[config.mk]
export PLATFORM = ihp-sg13g2
export DESIGN_NAME = reg_write_arbiter
export DESIGN_NICKNAME = d
export VERILOG_FILES = /design/src/rtl/reg_write_arbiter_pkg.sv /design/src/rtl/reg_write_arbiter_rr_pick.sv /design/src/rtl/reg_write_arbiter.sv
export SDC_FILE = /design/constraint.sdc
export NUM_CORES = 1
export LEC_CHECK = 0
export BUFFER_PORTS_ARGS = -buffer_cell sg13g2_buf_4
export CORE_MARGIN = 24
export CORE_UTILIZATION = 40
export CTS_BUF_LIST = sg13g2_buf_4
export DETAILED_ROUTE_END_ITERATION = 10
export PLACE_DENSITY_LB_ADDON = 0.05
export SYNTH_ARGS = -nofsm -noshare
export SYNTH_HDL_FRONTEND = slang
export SYNTH_SLANG_ARGS = --single-unit
[constraint.sdc]
create_clock -name clock -period 1.6 [get_ports clock]
set_input_delay 0.32 -clock clock [delete_from_list [all_inputs] [get_ports clock]]
set_output_delay 0.32 -clock clock [all_outputs]
set_load 0.005 [all_outputs]
[src/rtl/reg_write_arbiter_pkg.sv]
// Shared types and default sizing for the round-robin register write arbiter.
package reg_write_arbiter_pkg;

    typedef enum logic [1:0] {
        IDLE  = 2'd0,
        WRITE = 2'd1,
        DONE  = 2'd2
    } state_t;

    localparam int DEFAULT_N_REQ = 4;
    localparam int DEFAULT_WIDTH = 8;

    // A single requester still needs a one-bit index.
    function automatic int idx_width(input int n);
        return (n > 1) ? $clog2(n) : 1;
    endfunction

endpackage

[src/rtl/reg_write_arbiter_rr_pick.sv]
// Combinational round-robin picker: first set req bit scanning upward from ptr, wrapping.
module rr_pick
    import reg_write_arbiter_pkg::*;
#(
    parameter int N_REQ = DEFAULT_N_REQ,
    parameter int PTR_W = idx_width(N_REQ)
) (
    input  logic [N_REQ-1:0] req,
    input  logic [PTR_W-1:0] ptr,
    output logic [PTR_W-1:0] winner,
    output logic             valid
);

    logic [PTR_W-1:0] idx;

    always_comb begin
        // NOTE: every signal written here gets a default first, so no path can infer a latch.
        winner = '0;
        valid  = 1'b0;
        idx    = '0;
        for (int i = 0; i < N_REQ; i++) begin
            // Explicit modulo keeps the wrap correct for non-power-of-two N_REQ.
            idx = PTR_W'((int'(ptr) + i) % N_REQ);
            if (!valid && req[idx]) begin
                winner = idx;
                valid  = 1'b1;
            end
        end
    end

endmodule

[src/rtl/reg_write_arbiter.sv]
// Shared-register write arbiter: IDLE picks a round-robin winner, WRITE commits its data, DONE acks.
module reg_write_arbiter
    import reg_write_arbiter_pkg::*;
#(
    parameter int N_REQ = DEFAULT_N_REQ,
    parameter int WIDTH = DEFAULT_WIDTH
) (
    input  logic                   clock,
    input  logic                   reset,
    input  logic [N_REQ-1:0]       req,
    input  logic [N_REQ*WIDTH-1:0] wdata,
    output logic [N_REQ-1:0]       gnt,
    output logic [N_REQ-1:0]       ack,
    output logic [WIDTH-1:0]       q,
    output logic                   busy
);

    localparam int PTR_W = idx_width(N_REQ);

    state_t           state, state_next;
    logic [PTR_W-1:0] ptr;
    logic [PTR_W-1:0] winner;
    logic [PTR_W-1:0] pick_idx;
    logic             pick_valid;

    rr_pick #(
        .N_REQ(N_REQ),
        .PTR_W(PTR_W)
    ) u_rr_pick (
        .req   (req),
        .ptr   (ptr),
        .winner(pick_idx),
        .valid (pick_valid)
    );

    // Reset wins over everything, so a transaction caught mid-flight never writes q or acks.
    always_ff @(posedge clock) begin
        // NOTE: sequential state uses non-blocking assignments so every register sees pre-edge values.
        if (reset) begin
            state  <= IDLE;
            ptr    <= '0;
            winner <= '0;
            q      <= '0;
        end else begin
            state <= state_next;
            case (state)
                IDLE:    if (pick_valid) winner <= pick_idx;
                WRITE:   q <= wdata[int'(winner)*WIDTH +: WIDTH];
                DONE:    ptr <= PTR_W'((int'(winner) + 1) % N_REQ);
                default: ;
            endcase
        end
    end

    always_comb begin
        state_next = state;
        case (state)
            IDLE:    if (pick_valid) state_next = WRITE;
            WRITE:   state_next = DONE;
            DONE:    state_next = IDLE;
            default: state_next = IDLE;
        endcase
    end

    always_comb begin
        gnt = '0;
        ack = '0;
        if (state == WRITE) gnt[winner] = 1'b1;
        if (state == DONE)  ack[winner] = 1'b1;
    end

    assign busy = (state != IDLE);

endmodule

==> Word-level counts from Yosys, hierarchy flattened <==
Index checks and enable logic that the tools add are counted.
{ "word_totals": {"regBits": 14, "inputBits": 38, "word_cells": 50} }
{ "op_classes": {"n_eq_ne": 3, "add_sub_neg": 4, "muxes": 22, "shift": 1, "n_lt_le_gt_ge": 6, "reduce_logical": 10} }
{ "ops": {"columns": ["op", "n"], "rows": [
  ["indexed part select 32 x 6 -> 8 bit", 1],
  ["< comparator 2 x 3 -> 1 bit, second input constant", 5],
  ["two-way mux 2 bit", 5],
  ["two-way mux 1 bit", 9],
  ["binary-select mux 1 bit (select 2 bit)", 4],
  ["two-way mux 4 bit", 2],
  ["adder 2 x 1 -> 2 bit, second input constant", 2],
  ["adder 2 bit, second input constant", 2],
  ["logical AND 1 bit", 4],
  ["one-hot mux 2 bit (2 select lines)", 1],
  ["zero test 1 bit", 3],
  ["demux 1 bit (select 2 bit)", 1],
  ["== test 2 x 1 -> 1 bit, second input constant", 1],
  ["== test 2 bit, second input constant", 1],
  ["greater-or-equal comparator 2 x 1 -> 1 bit, second input constant", 1],
  ["zero test 2 bit", 1],
  ["!= test 2 bit, second input constant", 1],
  ["AND reduction 2 bit", 1],
  ["nonzero test 2 bit", 1]
]} }

==> Longest topological paths before layout <==
Gate-level depths: netlist of run 1.
{ "logic_depth": {"word_depth": 14, "ltp_mapped": 6, "depth_no_buf": 4} }

==> Hierarchy <==
From an unflattened synthesis of run 1, not the netlist that was laid out.
{ "unflattened": {"hier_cells": 98, "hier_area_um2": 1758.2} }
{ "modules_own_cells": {"columns": ["module", "instances", "seq_area_each_um2", "cells_per_inst", "area_per_inst_um2"], "rows": [
  ["reg_write_arbiter", 1, 685.8, 84, 1622.1],
  ["rr_pick", 1, 0.0, 14, 136.1]
]} }

==> Least setup slack after synthesis of run 1 <==
No wires, ideal clock.
{ "synth_path": {"path_kind": "input to register", "startpoint": "input port req[3]", "endpoint": "register winner[1]", "cell_stages": 4, "t_arrival_ns": 0.740, "path_buffers": 0, "required_ns": 1.462, "slack_ns": 0.722, "setup_time_ns": 0.138, "cell_sequence": "nor4_1 > or2_1 > a221oi_1 > a221oi_1"} }
{ "synth_via": {"elab_chain_cells": 13, "elab_cells_between_ends": 23} }
{ "synth_rtl": {"columns": ["element", "line_no", "source"], "rows": [
  ["start, declared", "reg_write_arbiter.sv:10", "input logic [N_REQ-1:0] req,"],
  ["binary-select mux 1 bit (select 2 bit)", "reg_write_arbiter_rr_pick.sv:24", "if (!valid && req[idx]) begin"],
  ["two-way mux 1 bit (not written as such)", "reg_write_arbiter_rr_pick.sv:24", null],
  ["two-way mux 1 bit", "reg_write_arbiter_rr_pick.sv:24", null],
  ["zero test 1 bit", "reg_write_arbiter_rr_pick.sv:24", null],
  ["logical AND 1 bit", "reg_write_arbiter_rr_pick.sv:24", null],
  ["two-way mux 1 bit", "reg_write_arbiter_rr_pick.sv:24", null],
  ["zero test 1 bit", "reg_write_arbiter_rr_pick.sv:24", null],
  ["logical AND 1 bit", "reg_write_arbiter_rr_pick.sv:24", null],
  ["two-way mux 1 bit", "reg_write_arbiter_rr_pick.sv:24", null],
  ["zero test 1 bit", "reg_write_arbiter_rr_pick.sv:24", null],
  ["logical AND 1 bit", "reg_write_arbiter_rr_pick.sv:24", null],
  ["two-way mux 1 bit", "reg_write_arbiter_rr_pick.sv:24", null],
  ["AND reduction 2 bit (no source line)", null, null],
  ["end signal, assigned", "reg_write_arbiter.sv:47", "IDLE: if (pick_valid) winner <= pick_idx;"],
  ["end, declared", "reg_write_arbiter.sv:22", "logic [PTR_W-1:0] winner;"]
]} }
Parallel ways exist; a longest one is shown, timed or not. The select of a mux whose other input is x is not followed.
A chain may end at the register's enable or synchronous reset.

==> Worst setup path in the final report of run 1 <==
{ "layout_path": {"startpoint": "register winner[1]", "endpoint": "output port gnt[0]"} }
{ "layout_via": {"elab_chain_cells": 5, "elab_cells_between_ends": 6} }
{ "layout_rtl": {"columns": ["element", "line_no", "source"], "rows": [
  ["< comparator 2 x 3 -> 1 bit (not written as such) / greater-or-equal comparator 2 x 1 -> 1 bit (equally long branches)", "reg_write_arbiter.sv:68", "if (state == WRITE) gnt[winner] = 1'b1;"],
  ["logical AND 1 bit (not written as such)", "reg_write_arbiter.sv:68", null],
  ["two-way mux 1 bit (not written as such)", "reg_write_arbiter.sv:68", null],
  ["demux 1 bit (select 2 bit) *", "reg_write_arbiter.sv:68", null],
  ["two-way mux 4 bit *", "reg_write_arbiter.sv:68", null],
  ["end, declared", "reg_write_arbiter.sv:12", "output logic [N_REQ-1:0] gnt,"]
]} }
Every way passes the cells marked *; elsewhere a longest branch is shown, timed or not.

==> results.md, run 1 <==
- The worst hold-check path type is in -> reg.
- Relative to the synthesized area, the layout overhead comes to 50.1%.
- The design draws between 800 and 900 uW.
- Power spread over the standard cell area amounts to 338 nW/um^2.
- The startpoint kind of the worst setup timing path is a flip-flop.
- Once detailed placement completed, the half-perimeter wirelength came to 3.95 mm.
- Counting the fill cells in the layout gives between 200 and 250.
- In this run the vertical extent of the chip is between 100 and 150 um.
- The buffer count from post-CTS setup fixing is 0.
- The clock reaches the later pin of the worst-skew pair after 0.18 ns.
- Synthesis inferred 14 register bits.
- The total count of max-transition violations in the final report is 0.
- The floorplan core area is 3950 um^2.
- The maximum vdd ir drop is ~4100 uV.
- The worst hold slack after final layout is 0.293 ns.
- The routed design has 4.51 mm of wire.
- Timing would allow up to roughly 840 MHz.
- The mean routed wirelength per cell is roughly 26 um.
- Max-cap violations in this run came to 0.
- The top cell types in the final layout, fill and taps aside, are buf_4 (57), nand2_1 (20), a21oi_1 (14), dfrbpq_1 (14), tiehi (14).
- Setup repair after global routing left no endpoint under its margin.
- The chip width is around 110 um.
- 0 antenna diodes ended up in the layout.
- The global-route wire length before repair is between 6 and 7 mm.
- The final routed DRC violation total is 0.
- The biggest fanout along the worst timing path is 6.
- Data arrives at the worst endpoint at approximately 0.87 ns.
- After technology mapping, the gate count stands at 102.
- The total routing resource utilization after global routing is under 10%.
- The type of element capturing the critical path is an output port.
- The number of failing setup endpoints in the final timing report is 0.
- The final weighted congestion in routability-driven placement is approximately 0.53.
- The setup path with the least slack is of type reg -> out.
- The number of well taps is 0.
- After synthesis, the netlist uses 22 different library cells.
- The overall die area is 12900 um^2.
- After synthesis the cells add up to about 1700 um^2.
- The number of DRC markers after the initial detailed-route iteration is 44.
- The via count of the first global-routing pass was around 970.
- The buffer levels on the longest clock path is 2.
- The final critical path takes up 74.7% of the cycle.
- The post-cts resize count is 0.
- The worst-margin pin slew is 0.329 ns.
- The number of buffer cells added on primary ports is 54.
- Summing over every cut layer, the via total after detailed routing is about 910.
- The remaining max-slew budget at the tightest pin is just under 90%.
- The vias per cell is 5.28.
- The most common cell after layout, fill and taps aside is buf_4.
- Across the routed clock network, the largest skew measured is 0.00594 ns.
- The cell chosen for the clock root is buf_4.
- For this design, the CTS-stage hold fixing added 0 buffers.
- For this design the static power due to leakage is 106 nW.
- 55 I/O pins were placed.
- The share of cells above drive strength 1 is between 30% and 40%.
- The initial antenna violation count is 0.
- The biggest area contributor in the post-synthesis netlist is dfrbpq_1.
- The synthesized design devotes to its leading area cell type 39.7% of total area.
- The data required time at the worst endpoint is 1.28 ns.
- The average cell area after synthesis is 16.9 um^2.
- The total global routing overflow is 0.
- Yosys attributes the largest share of cell area to dfrbpq_1 (40%), mux4_1 (18%), nand2_1 (8.4%).
- The number of nets in the layout is between 200 and 250.
- In the final timing run, aggregate negative setup slack is 0 ns.
- The number of core rows is 16.
- After layout, the minimum clock period comes to 1.19 ns.
- In this run, CTS created clock tree buffers numbering 3.
- The CTS tree is done.
- The number of max-fanout violations in the final report is 0.
- The final number of hold-violating endpoints is 0.
- The number of H-tree levels is 1.
- The post-CTS clock slew at the launch and capture registers of the worst setup and hold paths is 0.05 ns.
- The flow ran to the end, and the final reports show no timing, DRC or antenna violations.
- The initial core utilization is 43.7%.
- For this run, the number of Yosys warnings is 1.
- The first detailed-routing pass ran for 4 iterations.
- The largest net degree at the start of global routing is 9.
- Counting every sink on the clock net gives 14.
- The sequential share of the synthesized area is 39.7%.
- The count of nets left with antenna violations after detail routing is 0.
==> worst max-delay path, cell delays in order, from the launching register on <==
cell      delay, ns
dfrbpq_1       0.24
buf_1          0.27
nor3_1         0.10
buf_4          0.09
==> synth_stat cells <==
cell type and instances:
a221oi_1 3, buf_1 2, nor4_1 1, inv_1 3, or4_1 1, and2_1 1, tiehi 1, or2_1 3
buf_8 3, nor3_1 3, buf_2 1, nor2_1 13, nand2b_1 5, a21oi_2 1, nor2b_1 2, buf_4 1
or3_1 1, dfrbpq_1 14, a21o_1 1, mux4_1 8, a21oi_1 14, nand2_1 20
==> stage by stage <==
stage	cell area, um^2	worst slack, ns	cells	util [%]
finish	2590	0.406	172	65.6
global route	2590	0.281	172	65.6
CTS	2590	0.381	172	65.6
detailed placement	2550	0.560	169	64.5
global placement	2550	0.597	169	64.5
floorplan	1820	0.722	115	-
==> kinds of logic (layout without fill, tap and decap cells) <==
family	after synthesis	after routing	synth area share, %
muxes	8	8	17.7
AOI/OAI and AO/OA	19	19	11.5
and+or+nand+nor	50	50	23.4
other	1	14	0.421
DFF	14	14	39.7
buffers and inverters	10	67	7.26
==> power breakdown <==
part | switching [mW] | internal (mW)
logic | 0.0793 | 0.136
clock network | 0.0700 | 0.0692
registers | 0.0130 | 0.507
total | 0.162 | 0.712
==> flip-flops by register name, summed over array words and instances, names as in the netlist <==
name and cells:
q 8, winner 2, state 2, ptr 2
==> cell type report <==
class / instances / area (um^2) / area share (%)
Timing Repair Buffer: 61 / 835 / 32.2
Inverter: 3 / 16.3 / 0.631
Multi-Input combinational cell: 77 / 907 / 35.0
Sequential cell: 14 / 686 / 26.5
Tie cell: 14 / 102 / 3.92
Clock buffer: 3 / 43.5 / 1.68
==> metal layers <==
layer	GRT usage, %	share of wire, %	wire, um
Metal5	0	0	0
Metal4	0	1.7	75
Metal2	12.4	54	2420
Metal3	7.86	45	2020
==> worst paths after layout <==
| check | endpoint | slack, ns | cells past startpoint | startpoint |
|---|---|---|---|---|
| max | gnt[0] | 0.41 | 3 | winner[1] |
| min | q[5] | 0.29 | 2 | reset |
| max reg2reg | q[0] | 0.58 | 4 | winner[1] |
| min reg2reg | q[3] | 0.30 | 2 | q[3] |
Note: power is estimated with default switching activity, not from simulation.
==> run 2, diff against run 1 <==
==> constraint.sdc (replaced) <==
create_clock -name clock -period 1.01 [get_ports clock]
set_input_delay 0.202 -clock clock [delete_from_list [all_inputs] [get_ports clock]]
set_output_delay 0.202 -clock clock [all_outputs]
set_load 0.005 [all_outputs]
==> results.md, run 2 (synthesis results as in run 1) <==
- The run finished with clean final reports.
- The count of cells along the worst register-to-register path is 4.
- The cell area power density is 518 nW/um^2.
- The max-cap violation count is 0.
- In this run the tightest slew margin relative to its limit is 93.2%.
- The via count of the first global-routing pass came to 1008.
- The global-route wire length before repair is 7.07 mm.
- The count of vias placed by the detailed router is around 1000.
- The critical path is of the reg -> out type.
- VDD sags by at most 4700 uV.
- The top cell types in the final layout, fill and taps aside, are buf_4 (61), nand2_1 (20), a21oi_1 (14), tiehi (14).
- The setup check on the worst reg-to-reg path leaves a slack of 0.09 ns.
- The vias per cell is 5.40.
- After floorplanning, the core was sized to cover between 3000 and 4000 um^2.
- The final weighted congestion in routability-driven placement is 0.531.
- The total global routing overflow is 0.
- In this run the horizontal extent of the chip is 114 um.
- Setup repair after global routing could not meet its margin everywhere.
- The count of nets left with antenna violations after detail routing is 0.
- The number of antenna cells inserted is 0.
- The number of H-tree levels is 1.
- The most common cell after layout, fill and taps aside is buf_4.
- For this run, the detailed router's first-pass iteration total came to 4.
- The worst setup path is captured at an output port.
- After detailed routing, the number of remaining DRC violations is 0.
- The detailed-placement wirelength estimate is 4.08 mm.
- The reported leakage power is 98.7 nW.
- The combined flip-flop and latch cell area is 693 um^2.
- Ranked by flip-flop count, first place goes to q.
- The CTS tree is done.
- The total count of max-transition violations in the final report is 0.
- The path with the worst hold slack has its endpoint at q[3].
- The number of flip-flops in the largest register is 8.
- Summing all multi-input logic gate instances after layout gives 929 um^2.
- The tree is rooted in a buf_4.
- The number of buffers inserted during clock tree synthesis is 3.
- The share of the clock period used by the worst path after layout is 95.5%.
- The number of max-fanout violations in the final report was 0.
- The share of cells above drive strength 1 is roughly 40%.
- Relative to the synthesized area, the layout overhead comes to 60.1%.
- The number of inserted filler cells in the final layout is 177.
- The mean routed wirelength per cell is 26.1 um.
- The overall die area is ~13000 um^2.
- The number of failing setup endpoints in the final timing report is 0.
- The number of well taps is 0.
- The final total negative setup slack is 0 ns.
- For this configuration, the core starts out at a cell density of 43.7%.
- After clock tree synthesis, the clock-pin slew on the worst setup and hold paths is approximately 0.050 ns.
- The worst hold slack after final layout is 0.183 ns.
- Data arrives at the worst endpoint at 0.76 ns.
- The detailed router finished its first iteration with 37 violations.
- For this run, the total global-route usage over all layers was measured as 5.11%.
- The number of core rows is 16.
- The largest net degree at the start of global routing is 9.
- The startpoint kind of the worst setup timing path is a flip-flop.
- The hold path depth is 2.
- The initial antenna violation count is 0.
- In this run the deepest clock path goes through 2 buffers.
- The insertion delay of the later-clocked pin in the worst-skew pair is 0.17 ns.
- The biggest fanout along the worst timing path is 4.
- In this run the most critical hold path is launched from reset.
- At the worst endpoint, the required time is 0.81 ns.
- For this block, the routed nets add up to 4.83 mm of wire.
- Derived from the worst setup path, the maximum achievable clock frequency is 1040 MHz.
- The path class of the tightest hold or removal check is in -> reg.
- The number of top-level pins is 55.
- The endpoint identified for the worst register-to-register timing path is winner[1].
- The vertical die dimension is 114 um.
- The clock net sink count is 14.
- Hold repair after CTS inserted 0 buffers.
- The final layout contains 225 nets.
- The final number of hold-violating endpoints came to 0.
- The clock period minus worst slack is 0.965 ns.
- The startpoint identified for the worst register-to-register timing path is ptr[1].
- The number of buffer cells added on primary ports is 54.
- At the pin with the least slew margin, the transition time is 0.170 ns.
- Between clock sinks in the finished design, the worst skew comes to 0.00244 ns.
## run 2: cell types whose count changed in the layout (fill, tap and decap cells not counted), moves of 2 or more
| cell | before | now |
|---|---|---|
| buf_1 | 7 | 12 |
| buf_4 | 57 | 61 |
| dfrbpq_1 | 14 | 10 |
| dfrbpq_2 | 0 | 4 |
| buf_2 | 0 | 3 |
| nand2b_1 | 5 | 3 |
| nand2b_2 | 0 | 2 |
## run 2: stage by stage
stage / std cells / area (um^2) / total power [mW] / util [%] / worst slack [ns]
6_report: 185 / 2760 / 1.43 / 70.0 / 0.0451
5_1_grt: 185 / 2760 / 1.50 / 70.0 / -0.0137
4_1_cts: 181 / 2700 / 1.43 / 68.3 / 0.0121
3_5_place_dp: 172 / 2580 / 1.19 / 65.3 / 0.0722
3_3_place_gp: 172 / 2580 / 1.18 / 65.3 / 0.129
2_1_floorplan: 115 / 1820 / 1.03 / - / 0.192
## run 2: layout make-up
| type | count | share of cell area, % |
|---|---|---|
| clock buffer | 3 | 1.58 |
| inverter | 3 | 0.591 |
| multi-input combinational | 77 | 33.6 |
| sequential | 14 | 25.1 |
| tie | 14 | 3.68 |
| timing repair buffer | 74 | 35.5 |
## run 2: routing by layer
| layer | GRT usage [%] | part of all wire [%] | wire [um] | vias up |
|---|---|---|---|---|
| Metal1 | - | - | - | 530 |
| Metal2 | 12.8 | 54 | 2610 | 461 |
| Metal3 | 8.14 | 46 | 2200 | 8 |
| Metal4 | 0 | 0.48 | 23 | 0 |
| Metal5 | 0 | 0 | 0 | - |
## run 2: critical path, cell delays in order, from the launching register on
cell and delay (ns):
dfrbpq_2 0.20, nand2b_2 0.13, buf_4 0.09, nor2_1 0.07, buf_4 0.11
## run 2: worst max-delay path by stage
stage / start / end / slack [ns] / depth (start not counted)
global route: state[1] / gnt[1] / -0.01 / 4
CTS: winner[0] / ack[0] / 0.01 / 3
global placement: state[0] / ack[0] / 0.13 / 3
finish: state[1] / gnt[1] / 0.05 / 4
floorplan: state[0] / winner[0] / 0.19 / 4
detailed placement: req[3] / winner[1] / 0.07 / 5
## run 2: timing repair
action	4_1_cts	5_1_grt
resized for setup	4	8
setup endpoints to repair	4	8
setup buffers	6	4
## run 2: report_power, final
| group | internal (mW) | switching, mW | total, mW |
|---|---|---|---|
| Combinational | 0.245 | 0.141 | 0.386 |
| Clock | 0.110 | 0.108 | 0.218 |
| Sequential | 0.807 | 0.0211 | 0.829 |
==> run 3, diff against run 2 <==
==> constraint.sdc (replaced) <==
create_clock -name clock -period 1.01 [get_ports clock]
set_input_delay 0.101 -clock clock [delete_from_list [all_inputs] [get_ports clock]]
set_output_delay 0.101 -clock clock [all_outputs]
set_load 0.005 [all_outputs]
==> results.md, run 3 (synthesis results as in run 1) <==
- The sum of internal, switching and leakage power is 1.41 mW.
- The layout overhead on the synthesized area is 54.2%.
- The clock net sink count is 14.
- Global routing consumed, over all layers together, around 4.9% of the routing resources.
- The via count of the first global-routing pass was 1014.
- The final clock skew is around 0.0020 ns.
- The vertical die dimension is 114 um.
- In the final design database the tool counted 217 nets.
- The overall die area is roughly 13000 um^2.
- The reported leakage power is 101 nW.
- The number of max-fanout violations in the final report came to 0.
- The max-cap violation count is 0.
- The CTS tree is done.
- For this design the ratio of total power to cell area is about 530 nW/um^2.
- STA classifies the critical path startpoint as a flip-flop.
- The total count of max-transition violations in the final report came to 0.
- Dividing the detail-routed via count by the number of cells gives 5.08.
- Across the placement rows, the number of tap cells is 0.
- After detailed routing, the number of remaining DRC violations is 0.
- Once detailed placement completed, the half-perimeter wirelength came to roughly 4 mm.
- The routed design has 4.57 mm of wire.
- For the worst setup path, the data required time is 0.91 ns.
- The initial antenna violation count was 0.
- The largest net degree at the start of global routing is 9.
- The longest clock path from root to sink contains 2 buffers.
- The worst setup path is of the reg -> out kind.
- The final number of hold-violating endpoints is 0.
- The repair_antennas step left the layout with diodes totalling 0.
- The most common cell after layout, fill and taps aside is buf_4.
- Of all nets on the critical path, the largest fanout is 7.
- The register with the most flip-flops in the layout has 8 of them.
- Dividing the detail-routed wire length by the instance count gives 25.8 um.
- The tree is rooted in a buf_4.
- The first routing iteration left 44 violations.
- The type of element capturing the critical path is an output port.
- The first-pass iteration count of the detailed router is 4.
- The count of nets left with antenna violations after detail routing is 0.
- The library cells used most frequently in the layout, excluding fill and tap cells, are buf_4 (58), nand2_1 (20), a21oi_1 (14), tiehi (14), nor2_1 (13).
- In this run the horizontal extent of the chip is 114 um.
- The final total negative setup slack is 0 ns.
- For the pin with the worst max-slew slack, the measured transition is 0.162 ns.
- The count of buffers added on input and output ports is 54.
- The flow ran to the end, and the final reports show no timing, DRC or antenna violations.
- After clock tree synthesis, the clock-pin slew on the worst setup and hold paths is 0.05 ns.
- The first global-routing pass estimated between 6 and 7 mm of wire.
- Detailed routing inserted a total of between 800 and 900 vias.
- The most flop-heavy register is q.
- The number of top-level pins is 55.
- Buffers inserted during clock tree synthesis total 3.
- The number of failing setup endpoints in the final timing report is 0.
- The total area inside the core boundary comes to roughly 3900 um^2.
- The number of H-tree levels is 1.
- The data arrival time of the critical path is 0.84 ns.
- The path class of the tightest hold or removal check is in -> reg.
- The floorplan has 16 rows.
- The initial core utilization is a little over two fifths.
- The maximum vdd ir drop is 5220 uV.
- Static timing analysis puts the maximum clock frequency at 1060 MHz.
- Cells with a size suffix above 1 make up 36.2% of the layout.
- The total global routing overflow is 0.
- Setup repair after global routing left no endpoint under its margin.
- The clock period minus worst slack is 0.944 ns.
- For the worst-skew pair, the clock arrives at the later sink with an insertion delay of 0.18 ns.
- Routability-driven placement finished with a final weighted congestion of around 0.56.
- The count of hold-fix buffers inserted at cts is 0.
- The worst pin sits at a relative slew slack of 93.5%.
- The share of the clock period used by the worst path after layout is around 94%.
[run 3: routing by layer]
layer | routed length (um) | vias to the layer above | part of all wire, % | GRT usage (%)
Metal1 | - | 511 | - | -
Metal2 | 2480 | 384 | 54 | 12.1
Metal3 | 2080 | 4 | 45 | 7.94
Metal4 | 10 | 0 | 0.22 | 0
Metal5 | 0 | - | 0 | 0
[run 3: where the power goes]
group	switching (mW)	total, mW	internal [mW]
clock network	0.116	0.226	0.110
logic	0.127	0.357	0.230
registers	0.0243	0.830	0.805
total	0.267	1.41	1.15
[run 3: path summary, 6_finish.rpt]
path	start	endpoint	slack, ns	depth (start not counted)
min reg2reg	q[3]	q[3]	0.30	2
max reg2reg	state[1]	winner[0]	0.13	4
min	reset	q[4]	0.08	2
max	winner[0]	ack[3]	0.07	4
[run 3: final cells by class]
class | count | area (um^2)
fill | 197 | 1290
multi-input combinational | 77 | 913
timing repair buffer | 66 | 896
sequential | 14 | 689
tie | 14 | 102
clock buffer | 3 | 43.5
inverter | 3 | 16.3
[run 3: worst max-delay path, cell delays in order (launching register included)]
cell and delay, ns:
dfrbpq_2 0.25, buf_4 0.15, nand2_1 0.07, nor2_1 0.09, buf_4 0.11
[run 3: per-stage QoR]
step	area [um^2]	hold WS (ns)	cells	setup WS, ns	util (%)
3_3_place_gp	2580	0.270	171	0.160	65.3
3_5_place_dp	2580	0.272	171	0.136	65.3
4_1_cts	2650	0.0768	177	0.0210	67.0
5_1_grt	2660	0.0771	177	0.00433	67.4
2_1_floorplan	1820	0.154	115	0.192	-
6_report	2660	0.0798	177	0.0656	67.4
[run 3: repair_timing]
| item | 4_1_cts | 5_1_grt |
|---|---|---|
| pin swaps | 0 | 0 |
| setup endpoints to repair | 4 | 4 |
| resized for setup | 1 | 3 |
| setup buffers | 3 | 0 |
